### config.mk
export PLATFORM = asap7
export DESIGN_NAME = rab_ax_buffer
export DESIGN_NICKNAME = d
export VERILOG_FILES = /design/src/rtl/rab_pkg.sv /design/src/rtl/rab_ax_fifo.sv /design/src/rtl/rab_ax_buffer.sv
export SDC_FILE = /design/constraint.sdc
export NUM_CORES = 1
export LEC_CHECK = 0
export BUFFER_PORTS_ARGS = -buffer_cell BUFx2_ASAP7_75t_R
export CORE_MARGIN = 1.2
export CORE_UTILIZATION = 59
export CORNER = BC
export CTS_CLUSTER_DIAMETER = 8
export CTS_CLUSTER_SIZE = 20
export DETAILED_ROUTE_END_ITERATION = 10
export GPL_ROUTABILITY_DRIVEN = 1
export PLACE_DENSITY = 0.84
export SKIP_LAST_GASP = 1
export SYNTH_ARGS = -nofsm -noshare
export SYNTH_HDL_FRONTEND = slang
export SYNTH_SLANG_ARGS = --single-unit
### constraint.sdc
# times in ps, capacitances in fF
create_clock -name s_axi_aclk -period 402 [get_ports s_axi_aclk]
set_input_delay 40.2 -clock s_axi_aclk [delete_from_list [all_inputs] [get_ports s_axi_aclk]]
set_output_delay 40.2 -clock s_axi_aclk [all_outputs]
set_load 5 [all_outputs]
### src/rtl/rab_pkg.sv
// Shared types for the RAB address-channel buffers: FSM state encoding and the
// request record held in the per-port input FIFO.
package rab_pkg;

    localparam int RAB_ADDR_W   = 32;
    localparam int RAB_LEN_W    = 8;
    localparam int RAB_SIZE_W   = 3;
    localparam int RAB_CNT_W    = 16;
    // ID field is sized for the widest supported C_AXI_ID_WIDTH; narrower ports use the low bits
    localparam int RAB_MAX_ID_W = 16;

    typedef enum logic [1:0] {
        IDLE   = 2'd0,
        LOOKUP = 2'd1,
        FWD    = 2'd2,
        DROP   = 2'd3
    } rab_state_e;

    typedef struct packed {
        logic [RAB_ADDR_W-1:0]   addr;
        logic [RAB_MAX_ID_W-1:0] id;
        logic [RAB_LEN_W-1:0]    len;
        logic [RAB_SIZE_W-1:0]   size;
    } rab_req_t;

endpackage

### src/rtl/rab_ax_fifo.sv
// Small synchronous FIFO of request records; the head entry is visible
// combinationally so the lookup side can present it without an extra cycle.
module rab_ax_fifo
    import rab_pkg::*;
#(
    parameter int FIFO_DEPTH = 2
) (
    input  logic     clk,
    input  logic     rst,
    input  logic     push,
    input  rab_req_t push_data,
    input  logic     pop,
    output rab_req_t head,
    output logic     full,
    output logic     empty
);

    localparam int PTR_W = $clog2(FIFO_DEPTH);
    localparam logic [PTR_W:0] PTR_ONE = (PTR_W + 1)'(1);

    rab_req_t         mem [FIFO_DEPTH];
    logic [PTR_W:0]   wr_ptr;
    logic [PTR_W:0]   rd_ptr;
    logic             do_push;
    logic             do_pop;

    assign do_pop  = pop & ~empty;
    // A pop in the same cycle frees a slot, so a push into a full FIFO is still accepted
    assign do_push = push & (~full | do_pop);

    always_ff @(posedge clk) begin
        if (rst) begin
            wr_ptr <= '0;
            rd_ptr <= '0;
        end else begin
            if (do_push) wr_ptr <= wr_ptr + PTR_ONE;
            if (do_pop)  rd_ptr <= rd_ptr + PTR_ONE;
        end
    end

    always_ff @(posedge clk) begin
        if (do_push) mem[wr_ptr[PTR_W-1:0]] <= push_data;
    end

    assign head  = mem[rd_ptr[PTR_W-1:0]];
    assign empty = (wr_ptr == rd_ptr);
    assign full  = (wr_ptr[PTR_W] != rd_ptr[PTR_W]) &&
                   (wr_ptr[PTR_W-1:0] == rd_ptr[PTR_W-1:0]);

endmodule

### src/rtl/rab_ax_buffer.sv
// One lookup side of the RAB core: buffers AR/AW beats, presents the head for
// translation, then forwards accepted requests or hands dropped ones to the error responder.
module rab_ax_buffer
    import rab_pkg::*;
#(
    parameter int   C_AXI_ID_WIDTH = 8,
    parameter int   FIFO_DEPTH     = 2,
    parameter logic IS_WRITE       = 1'b0
) (
    input  logic                      s_axi_aclk,
    input  logic                      s_axi_areset,

    input  logic [31:0]               s_ax_addr,
    input  logic [C_AXI_ID_WIDTH-1:0] s_ax_id,
    input  logic [7:0]                s_ax_len,
    input  logic [2:0]                s_ax_size,
    input  logic                      s_ax_valid,
    output logic                      s_ax_ready,

    output logic [31:0]               rab_addr,
    output logic [C_AXI_ID_WIDTH-1:0] rab_id,
    output logic [7:0]                rab_len,
    output logic [2:0]                rab_size,
    output logic                      rab_type,
    output logic                      rab_addr_valid,
    input  logic                      rab_accept,
    input  logic                      rab_drop,
    input  logic [31:0]               rab_out_addr,
    output logic                      rab_sent,

    output logic [31:0]               m_ax_addr,
    output logic [C_AXI_ID_WIDTH-1:0] m_ax_id,
    output logic [7:0]                m_ax_len,
    output logic [2:0]                m_ax_size,
    output logic                      m_ax_valid,
    input  logic                      m_ax_ready,

    output logic                      drop_valid,
    input  logic                      drop_ready,
    output logic [C_AXI_ID_WIDTH-1:0] drop_id,
    output logic [7:0]                drop_len,
    output logic [15:0]               drop_cnt
);

    function automatic logic [RAB_CNT_W-1:0] sat_inc(input logic [RAB_CNT_W-1:0] v);
        return (&v) ? v : v + RAB_CNT_W'(1);
    endfunction

    rab_state_e state_q;
    rab_state_e state_d;
    rab_req_t   req_in;
    rab_req_t   head;
    logic       fifo_full;
    logic       fifo_empty;
    logic       fifo_push;
    logic       fifo_pop;
    logic       is_lookup;
    logic       take_accept;
    logic       take_drop;
    logic       unused_head_id;

    always_comb begin
        req_in = '0;
        req_in.addr = s_ax_addr;
        req_in.id[C_AXI_ID_WIDTH-1:0] = s_ax_id;
        req_in.len = s_ax_len;
        req_in.size = s_ax_size;
    end

    // Ready is held low during reset so no beat is taken while pointers clear
    assign s_ax_ready = ~fifo_full & ~s_axi_areset;
    assign fifo_push  = s_ax_valid & s_ax_ready;

    assign is_lookup   = (state_q == LOOKUP);
    assign take_drop   = is_lookup & rab_drop;
    assign take_accept = is_lookup & rab_accept & ~rab_drop;
    assign fifo_pop    = take_accept | take_drop;

    rab_ax_fifo #(
        .FIFO_DEPTH (FIFO_DEPTH)
    ) u_fifo (
        .clk       (s_axi_aclk),
        .rst       (s_axi_areset),
        .push      (fifo_push),
        .push_data (req_in),
        .pop       (fifo_pop),
        .head      (head),
        .full      (fifo_full),
        .empty     (fifo_empty)
    );

    always_ff @(posedge s_axi_aclk) begin
        if (s_axi_areset) state_q <= IDLE;
        else              state_q <= state_d;
    end

    always_comb begin
        state_d  = state_q;
        rab_sent = 1'b0;
        unique case (state_q)
            IDLE:   if (!fifo_empty) state_d = LOOKUP;
            LOOKUP: begin
                if (rab_drop)        state_d = DROP;
                else if (rab_accept) state_d = FWD;
            end
            FWD: begin
                if (m_ax_ready) begin
                    rab_sent = 1'b1;
                    state_d  = fifo_empty ? IDLE : LOOKUP;
                end
            end
            DROP:   if (drop_ready) state_d = fifo_empty ? IDLE : LOOKUP;
            default: state_d = IDLE;
        endcase
    end

    // Head fields are masked outside LOOKUP so the core never sees stale or unwritten entries
    assign rab_addr_valid = is_lookup;
    assign rab_addr       = is_lookup ? head.addr : '0;
    assign rab_id         = is_lookup ? head.id[C_AXI_ID_WIDTH-1:0] : '0;
    assign rab_len        = is_lookup ? head.len : '0;
    assign rab_size       = is_lookup ? head.size : '0;
    assign rab_type       = IS_WRITE;
    assign unused_head_id = ^head.id;

    assign m_ax_valid = (state_q == FWD);
    assign drop_valid = (state_q == DROP);

    always_ff @(posedge s_axi_aclk) begin
        if (s_axi_areset) begin
            m_ax_addr <= '0;
            m_ax_id   <= '0;
            m_ax_len  <= '0;
            m_ax_size <= '0;
            drop_id   <= '0;
            drop_len  <= '0;
            drop_cnt  <= '0;
        end else begin
            if (take_accept) begin
                m_ax_addr <= rab_out_addr;
                m_ax_id   <= head.id[C_AXI_ID_WIDTH-1:0];
                m_ax_len  <= head.len;
                m_ax_size <= head.size;
            end
            if (take_drop) begin
                drop_id  <= head.id[C_AXI_ID_WIDTH-1:0];
                drop_len <= head.len;
                drop_cnt <= sat_inc(drop_cnt);
            end
        end
    end

endmodule

==> results of run 1 <==
==> registers in the layout, summed over array words and instances, names as in the netlist, named ones only <==
| register | count |
|---|---|
| m_ax_addr | 32 |
| m_ax_len | 8 |
| drop_id | 8 |
| drop_len | 8 |
| drop_cnt | 16 |
| u_fifo.mem | 102 |
| state_q | 2 |
| m_ax_size | 3 |
| u_fifo.wr_ptr | 2 |
| m_ax_id | 8 |
| u_fifo.rd_ptr | 2 |
==> power by group <==
part	total (mW)	switching (mW)	internal [mW]
Combinational	0.450	0.221	0.228
Clock	0.694	0.290	0.404
Sequential	0.999	0.0779	0.921
Total	2.14	0.589	1.55
==> metal layers <==
metal  vias to the layer above  GRT usage  routed length (um)
M1                        3540          -                   -
M2                        4562      0.248                 984
M3                         545      0.190                1090
M4                         114     0.0377                 268
M5                           0     0.0343                  99
M6                           0          0                   0
M7                           -          0                   0
==> final timing paths <==
| kind | from | endpoint | slack (ps) | depth (start not counted) |
|---|---|---|---|---|
| max | flop | rab_addr[26] | 57 | 5 |
| min | s_ax_addr[12] | u_fifo.mem[1][31] | 3 | 3 |
| max reg2reg | u_fifo.wr_ptr[0] | u_fifo.mem[1][6] | 106 | 6 |
| min reg2reg | u_fifo.mem[0][37] | u_fifo.mem[0][37] | 45 | 2 |
==> synth_stat cells, types with 2 or more instances <==
master,number
AND2x2,64
DFFHQNx1,192
NOR3x1,3
XNOR2x2,7
INVx1,123
OAI21x1,3
OR2x2,35
INVx2,2
OR4x1,11
NOR2x1,94
OR3x1,4
AND4x1,2
BUFx3,14
AND3x1,12
AO21x1,122
OA211x2,102
BUFx2,45
NAND2x1,71
BUFx6f,7
OA21x2,5
AOI21x1,5
==> area by class of cell <==
cell class	instances	area, um2
flip-flops and latches	192	56.0
multi-input cells	549	52.9
fillers	1008	52.2
repair buffers	312	22.9
inverters	126	5.58
clock buffers	24	5.45
well taps	104	3.03
clock inverters	8	1.31
tie cells	1	0.0437
==> stage by stage <==
stage                     power, mW  hold slack (ps)  worst slack, ps
after detailed placement       1.45             44.7              115
after global routing           2.19           0.0234             53.6
final                          2.14             2.52             57.1
after CTS                      2.14            0.377             74.7
after global placement         1.45             44.5              118
after floorplan                1.38             43.6              192
==> cells by family (layout without fill, tap and decap cells) <==
kind of cell              Yosys count  count (layout)  share of synthesized area
other                               1               1                   0.000365
AOI/OAI and AO/OA                 239             239                      0.203
DFF                               192             192                      0.467
and+or+nand+nor                   300             300                      0.224
buffers and inverters             192             470                     0.0925
xor gates and xnor gates           10              10                     0.0136
==> what timing repair did <==
item                       CTS  global route
setup endpoints to repair    0             0
hold endpoints to repair    76            21
hold buffers                53            21
==> worst register-to-register path, stage by stage (launching register included) <==
cell	delay, ps
DFFHQNx1	51
XOR2x1	23
OA21x2	22
AND3x4	53
BUFx3	112
NOR2x1	13
AO21x1	13
==> impl_metrics.yaml, run 1 <==
logic_synthesis:
  synth_area_leaders: "DFFHQNx1 (47%), OA211x2 (9.9%), AO21x1 (8.9%)"
  netlist_area_um2: 120
  synth_nets: 1024
  netlist_instances: 934
  avgSynthCellArea_um2: 0.128
  synth.yosys.seq_area_share: 0.467
  ys_types: 32
  yosys_register_bits: 192
  yosys.area.top_type: "DFFHQNx1"
  yosysTopAreaCellShare: 0.467
  synthFlopType: "DFFHQNx1"
  async_reset_ff_frac: 0
  ys_warn_count: 1
grt:
  grt_pass1_wl_um: 3830
  grt_overflow: 0
  grt_pass1_vias: 7963
  grt_max_degree: 91
  track_usage: 0.104
critical_path:
  critPathTopFamily: "buffers and inverters"
  cp_max_fo: 54
  slowest_stage: "INVx2"
  cp.arrival_ps: 305
  end_kind: "output port"
  cpPeakStageDelay_ps: 44
  worstPathCellList: "BUFx3 > INVx2 > BUFx6f > OA211x2 > BUFx2"
  required_ps: 362
  critPathKind: "reg -> out"
  cp-start-kind: "flop"
  path_buf_inv: 4
finish:
  design_area_um2: 147
  diodes: 0
  layout_common_cells: "BUFx2 (303), DFFHQNx1 (192), INVx1 (122), AO21x1 (122), OA211x2 (102)"
  drive_gt1_frac: 0.468
  layout_commonest_cell: "BUFx2"
  fin_cells: 1316
  syn_to_final_growth_pct: 22.7
  fin_util: 0.738
  final_nets: 1289
floorplanning:
  pin_count: 230
  die_h_um: 16.7
  core_area_um2: 199
  dieWidth_um: 16.7
  start_util: 0.602
  die_area_um2: 278
  num_rows: 52
power:
  leakage_nw: 97.7
  powerDensity_mw_per_mm2: 14500
  vdd_ir_drop_max_mv: 5.24
placed_design:
  dp_hpwl_um: 1700
  port_buffers: 228
  place.gp.congestion: 0.537
  placed_area_um2: 135
  numPlacedInstances: 1210
detailed_routing:
  avgRoutedWirePerCell_um: 1.85
  wl_um: 2440
  post-route-drc-count: 0
  drt_iter0_drc: 196
  postRouteAntennaNets: 0
  vias: 8761
  viasPerCell: 6.66
  dr.pass1.iters: 4
clock_network:
  cts_made_buffers: 17
  clockBufferDepth: 2
  clk_pin_slew_worst_paths_ps: 15
  cts_tree: "done"
  cts_root_buf: "BUFx4"
  cts_setup_buffers: 0
  clk_latency_ps: 63
  cts.sinks: 192
  cts_resized: 0
  h-tree-depth: 4
sta:
  setup_viol: 0
  hold_viol_final: 0
  tightest_slew_ps: 231
  maxSlewHeadroom: 0.279
  tns_ps: 0
  post-route-period-util: 0.858
  fmax_mhz: 2900
  fin_skew_ps: 3.63
  final-max-slew-violation-count: 0
  rsz0062_at_grt: "no"
  min_period_ps: 345
status:
  status: "completed"
run:
  maxCapViolations: 0
worst_hold_path:
  hold_class: "in -> reg"
(Power assumes the default switching activity.)
==> run 2: changes to the inputs <==
--- a/config.mk
+++ b/config.mk
@@ -13,6 +13,7 @@
 export CTS_CLUSTER_SIZE = 20
 export DETAILED_ROUTE_END_ITERATION = 10
 export GPL_ROUTABILITY_DRIVEN = 1
+export HOLD_SLACK_MARGIN = 12.0
 export PLACE_DENSITY = 0.84
 export SKIP_LAST_GASP = 1
 export SYNTH_ARGS = -nofsm -noshare
==> impl_metrics.yaml, run 2 (same netlist as run 1, synthesis figures left out) <==
power:
  power_frac_seq: 0.461
  total_power_mw: 2.17
  clockPowerShare: 0.321
  switchingPower_mw: 0.600
  vdd_ir_drop_max_mv: 5.18
  leakage_nw: 101
  p_comb_frac: 0.218
  switching_share: 0.277
  power.internal_mw: 1.57
  powerDensity_mw_per_mm2: 14100
critical_path:
  ff2ff_path_depth: 6
  critPathKind: "reg -> out"
  end_kind: "output port"
  required_ps: 362
  r2r_start: "state_q[0]"
  cpPeakStageDelay_ps: 45
  path_buf_inv: 4
  slowest_stage: "INVx2"
  cp_max_fo: 54
  worstPathCellList: "BUFx3 > INVx2 > BUFx6f > OA211x2 > BUFx2"
  cp.depth: 5
  rr_endpoint: "m_ax_addr[9]"
  critPathTopFamily: "buffers and inverters"
  r2r_setup_slack_ps: 119
  cp.arrival_ps: 310
  cp-start-kind: "flop"
detailed_routing:
  drt_iter0_drc: 211
  wl_um: 2650
  dr.pass1.iters: 4
  vias: 9342
  post-route-drc-count: 0
  viasPerCell: 6.67
  postRouteAntennaNets: 0
  avgRoutedWirePerCell_um: 1.89
sta:
  final-max-slew-violation-count: 0
  worst_slack_ps: 51.6
  rsz0062_at_grt: "no"
  hold_viol_final: 0
  tightest_slew_ps: 194
  post-route-period-util: 0.872
  fmax_mhz: 2850
  maxSlewHeadroom: 0.395
  min_period_ps: 350
  tns_ps: 0
  setup_viol: 0
  fin_skew_ps: 3.70
run:
  maxCapViolations: 0
placed_design:
  pre_cts_ws_ps: 115
  port_buffers: 228
  place.gp.congestion: 0.537
  dp_hpwl_um: 1700
floorplanning:
  die_h_um: 16.7
  start_util: 0.602
  die_area_um2: 278
  num_rows: 52
  dieWidth_um: 16.7
  pin_count: 230
  core_area_um2: 199
grt:
  grt_overflow: 0
  grt_pass1_vias: 8421
  grt_pass1_wl_um: 4040
  grt_max_degree: 91
  track_usage: 0.109
finish:
  fin_util: 0.769
  layout_common_cells: "BUFx2 (388), DFFHQNx1 (192), INVx1 (122), AO21x1 (122), OA211x2 (102)"
  final_nets: 1374
  drive_gt1_frac: 0.503
  layout_commonest_cell: "BUFx2"
  diodes: 0
  largest_reg_flops: 102
  syn_to_final_growth_pct: 27.9
clock_network:
  cts_resized: 0
  cts_setup_buffers: 0
  clk_pin_slew_worst_paths_ps: 15
  cts_tree: "done"
  h-tree-depth: 4
  clockBufferDepth: 2
  clk_latency_ps: 63
  cts_made_buffers: 17
  cts.sinks: 192
  cts_hold_buf: 118
  cts_root_buf: "BUFx4"
status:
  status: "completed"
worst_hold_path:
  hold_depth: 4
  hp-start: "s_ax_addr[12]"
  hold_end: "u_fifo.mem[1][31]"
  hold_class: "in -> reg"
[run 2: cell count changes in the layout (fill, tap and decap cells not counted)]
cell	change
BUFx2	+85
[run 2: worst min-delay path: stages]
cell	delay [ps]
BUFx2	11
BUFx2	13
BUFx2	12
AO21x1	14
[run 2: worst max-delay path by stage]
stage | start | endpoint | slack [ps]
2_1_floorplan | state_q[0] | rab_addr[25] | 192
3_3_place_gp | state_q[0] | m_ax_addr[2] | 118
3_5_place_dp | state_q[0] | m_ax_addr[2] | 115
4_1_cts | flop | rab_addr[26] | 75
5_1_grt | flop | rab_addr[26] | 55
6_report | flop | rab_addr[26] | 52
[run 2: through the flow]
step	hold slack [ps]	cell area [um2]	instances
after floorplan	43.6	120	934
after global placement	44.5	135	1210
after detailed placement	44.7	135	1210
after CTS	12.0	150	1360
after global routing	12.3	153	1401
final	14.2	153	1401
[run 2: routing by layer]
metal	global-route usage	routed length, um	vias up
M5	0.0359	110	0
M4	0.0370	296	132
M6	0	0	0
M1	-	-	3710
M7	0	0	-
M2	0.255	990	4856
M3	0.208	1250	644
[run 2: area by class of cell]
type,instances,area [um2]
fillers,956,46.0
clock buffers,24,5.45
clock inverters,8,1.31
tie cells,1,0.0437
flip-flops and latches,192,56.0
well taps,104,3.03
inverters,126,5.58
repair buffers,397,29.1
multi-input cells,549,52.9
[run 2: power groups by stage]
| stage | logic, mW | clock network (mW) | registers [mW] |
|---|---|---|---|
| final | 0.472 | 0.695 | 0.999 |
| after global placement | 0.428 | 0 | 1.02 |
| after global routing | 0.491 | 0.718 | 1.01 |
| after floorplan | 0.361 | 0 | 1.01 |
| after detailed placement | 0.431 | 0 | 1.02 |
| after CTS | 0.458 | 0.700 | 0.999 |
==> run 3: changes to the inputs <==
--- a/config.mk
+++ b/config.mk
@@ -14,7 +14,7 @@
 export DETAILED_ROUTE_END_ITERATION = 10
 export GPL_ROUTABILITY_DRIVEN = 1
 export HOLD_SLACK_MARGIN = 12.0
-export PLACE_DENSITY = 0.84
+export PLACE_DENSITY = 0.87
 export SKIP_LAST_GASP = 1
 export SYNTH_ARGS = -nofsm -noshare
 export SYNTH_HDL_FRONTEND = slang
==> impl_metrics.yaml, run 3 (same netlist as run 1, synthesis figures left out) <==
grt:
  grt_overflow: 0
  track_usage: 0.108
  grt_pass1_wl_um: 3990
  grt_max_degree: 85
  grt_pass1_vias: 8214
critical_path:
  critPathKind: "reg -> out"
  cpPeakStageDelay_ps: 39
  required_ps: 362
  r2r_setup_slack_ps: 121
  end_kind: "output port"
  rr_endpoint: "m_ax_addr[8]"
  cp.arrival_ps: 304
  slowest_stage: "AO21x1"
  ff2ff_path_depth: 6
  worstPathCellList: "BUFx3 > INVx2 > BUFx6f > AO21x1 > NOR2x1 > BUFx2"
  cp-start-kind: "flop"
  r2r_start: "state_q[0]"
  cp_max_fo: 63
floorplanning:
  core_area_um2: 199
  die_area_um2: 278
  pin_count: 230
  dieWidth_um: 16.7
  start_util: 0.602
  num_rows: 52
  die_h_um: 16.7
sta:
  tns_ps: 0
  fin_skew_ps: 4.05
  fmax_mhz: 2910
  tightest_slew_ps: 187
  final-max-slew-violation-count: 0
  setup_viol: 0
  min_period_ps: 344
  whs_ps: 14.5
  maxSlewHeadroom: 0.414
  rsz0062_at_grt: "no"
  post-route-period-util: 0.856
  hold_viol_final: 0
detailed_routing:
  vias: 9287
  dr.pass1.iters: 3
  drt_iter0_drc: 215
  avgRoutedWirePerCell_um: 1.85
  post-route-drc-count: 0
  postRouteAntennaNets: 0
  wl_um: 2570
  viasPerCell: 6.68
worst_hold_path:
  hold_end: "u_fifo.mem[0][32]"
  hold_class: "in -> reg"
  hold_depth: 4
  hp-start: "s_ax_addr[13]"
power:
  powerDensity_mw_per_mm2: 14300
  leakage_nw: 101
  vdd_ir_drop_max_mv: 5.31
  total_power_mw: 2.18
finish:
  drive_gt1_frac: 0.498
  layout_commonest_cell: "BUFx2"
  syn_to_final_growth_pct: 27.2
  layout_common_cells: "BUFx2 (376), DFFHQNx1 (192), INVx1 (122), AO21x1 (122), OA211x2 (102)"
  final_nets: 1363
  fillers: 877
  diodes: 0
  largest_reg_flops: 102
clock_network:
  clockBufferDepth: 2
  clk_pin_slew_worst_paths_ps: 15
  cts_setup_buffers: 0
  cts.sinks: 192
  cts_made_buffers: 17
  clk_latency_ps: 63
  cts_tree: "done"
  h-tree-depth: 4
  cts_root_buf: "BUFx4"
  cts_resized: 0
  cts_hold_buf: 113
placed_design:
  port_buffers: 228
  place.gp.congestion: 0.542
  dp_hpwl_um: 1710
run:
  maxCapViolations: 0
status:
  status: "completed"
run 3: cell types whose count changed in the layout (fill, tap and decap cells not counted), sizes merged:
cell | previous run | this run
BUF | 421 | 410
CKINVDC | 2 | 1
INV | 132 | 133
run 3: critical path: cells and delay by family, from the launching register on:
family	cells	cell delay, ps
flops	1	36
compound gates	1	38
simple gates	1	12
buf+inv	4	119
run 3: worst max-delay path by stage:
stage / from / end / slack, ps / cells past startpoint
after floorplan: state_q[0] / rab_addr[25] / 192 / 7
after global placement: state_q[0] / m_ax_addr[2] / 119 / 6
after detailed placement: state_q[0] / m_ax_addr[4] / 116 / 6
after CTS: flop / rab_id[7] / 74 / 6
after global routing: flop / rab_len[5] / 52 / 6
final: flop / rab_len[7] / 58 / 6
run 3: layout make-up:
cell class	instances	area, um2	area share
Sequential cell	192	56.0	0.367
Tap cell	104	3.03	0.0199
Tie cell	1	0.0437	0.000287
Timing Repair Buffer	386	28.4	0.186
Clock inverter	8	1.05	0.00688
Inverter	126	5.58	0.0366
Clock buffer	24	5.70	0.0373
Multi-Input combinational cell	549	52.9	0.346
run 3: routing by layer:
metal / part of all wire / wire, um / up-vias / global-route usage
M3: 0.46 / 1190 / 646 / 0.200
M6: 0 / 0 / 0 / 0
M2: 0.38 / 980 / 4830 / 0.257
M5: 0.036 / 92 / 0 / 0.0323
M1: - / - / 3688 / -
M7: 0 / 0 / - / 0
M4: 0.12 / 310 / 123 / 0.0397
run 3: metrics by stage:
step | setup slack, ps | instances | instance area [um2] | utilization
6_report | 57.9 | 1390 | 153 | 0.766
5_1_grt | 51.6 | 1390 | 153 | 0.766
4_1_cts | 73.9 | 1355 | 150 | 0.753
3_5_place_dp | 116 | 1210 | 135 | 0.678
3_3_place_gp | 119 | 1210 | 135 | 0.678
2_1_floorplan | 192 | 934 | 120 | -
run 3: power breakdown:
part / total (mW) / internal, mW / leakage (nW) / switching (mW)
combinational: 0.467 / 0.240 / 64.4 / 0.227
clock: 0.711 / 0.421 / 6.26 / 0.290
sequential: 0.999 / 0.921 / 30.6 / 0.0779
total: 2.18 / 1.58 / 101 / 0.595
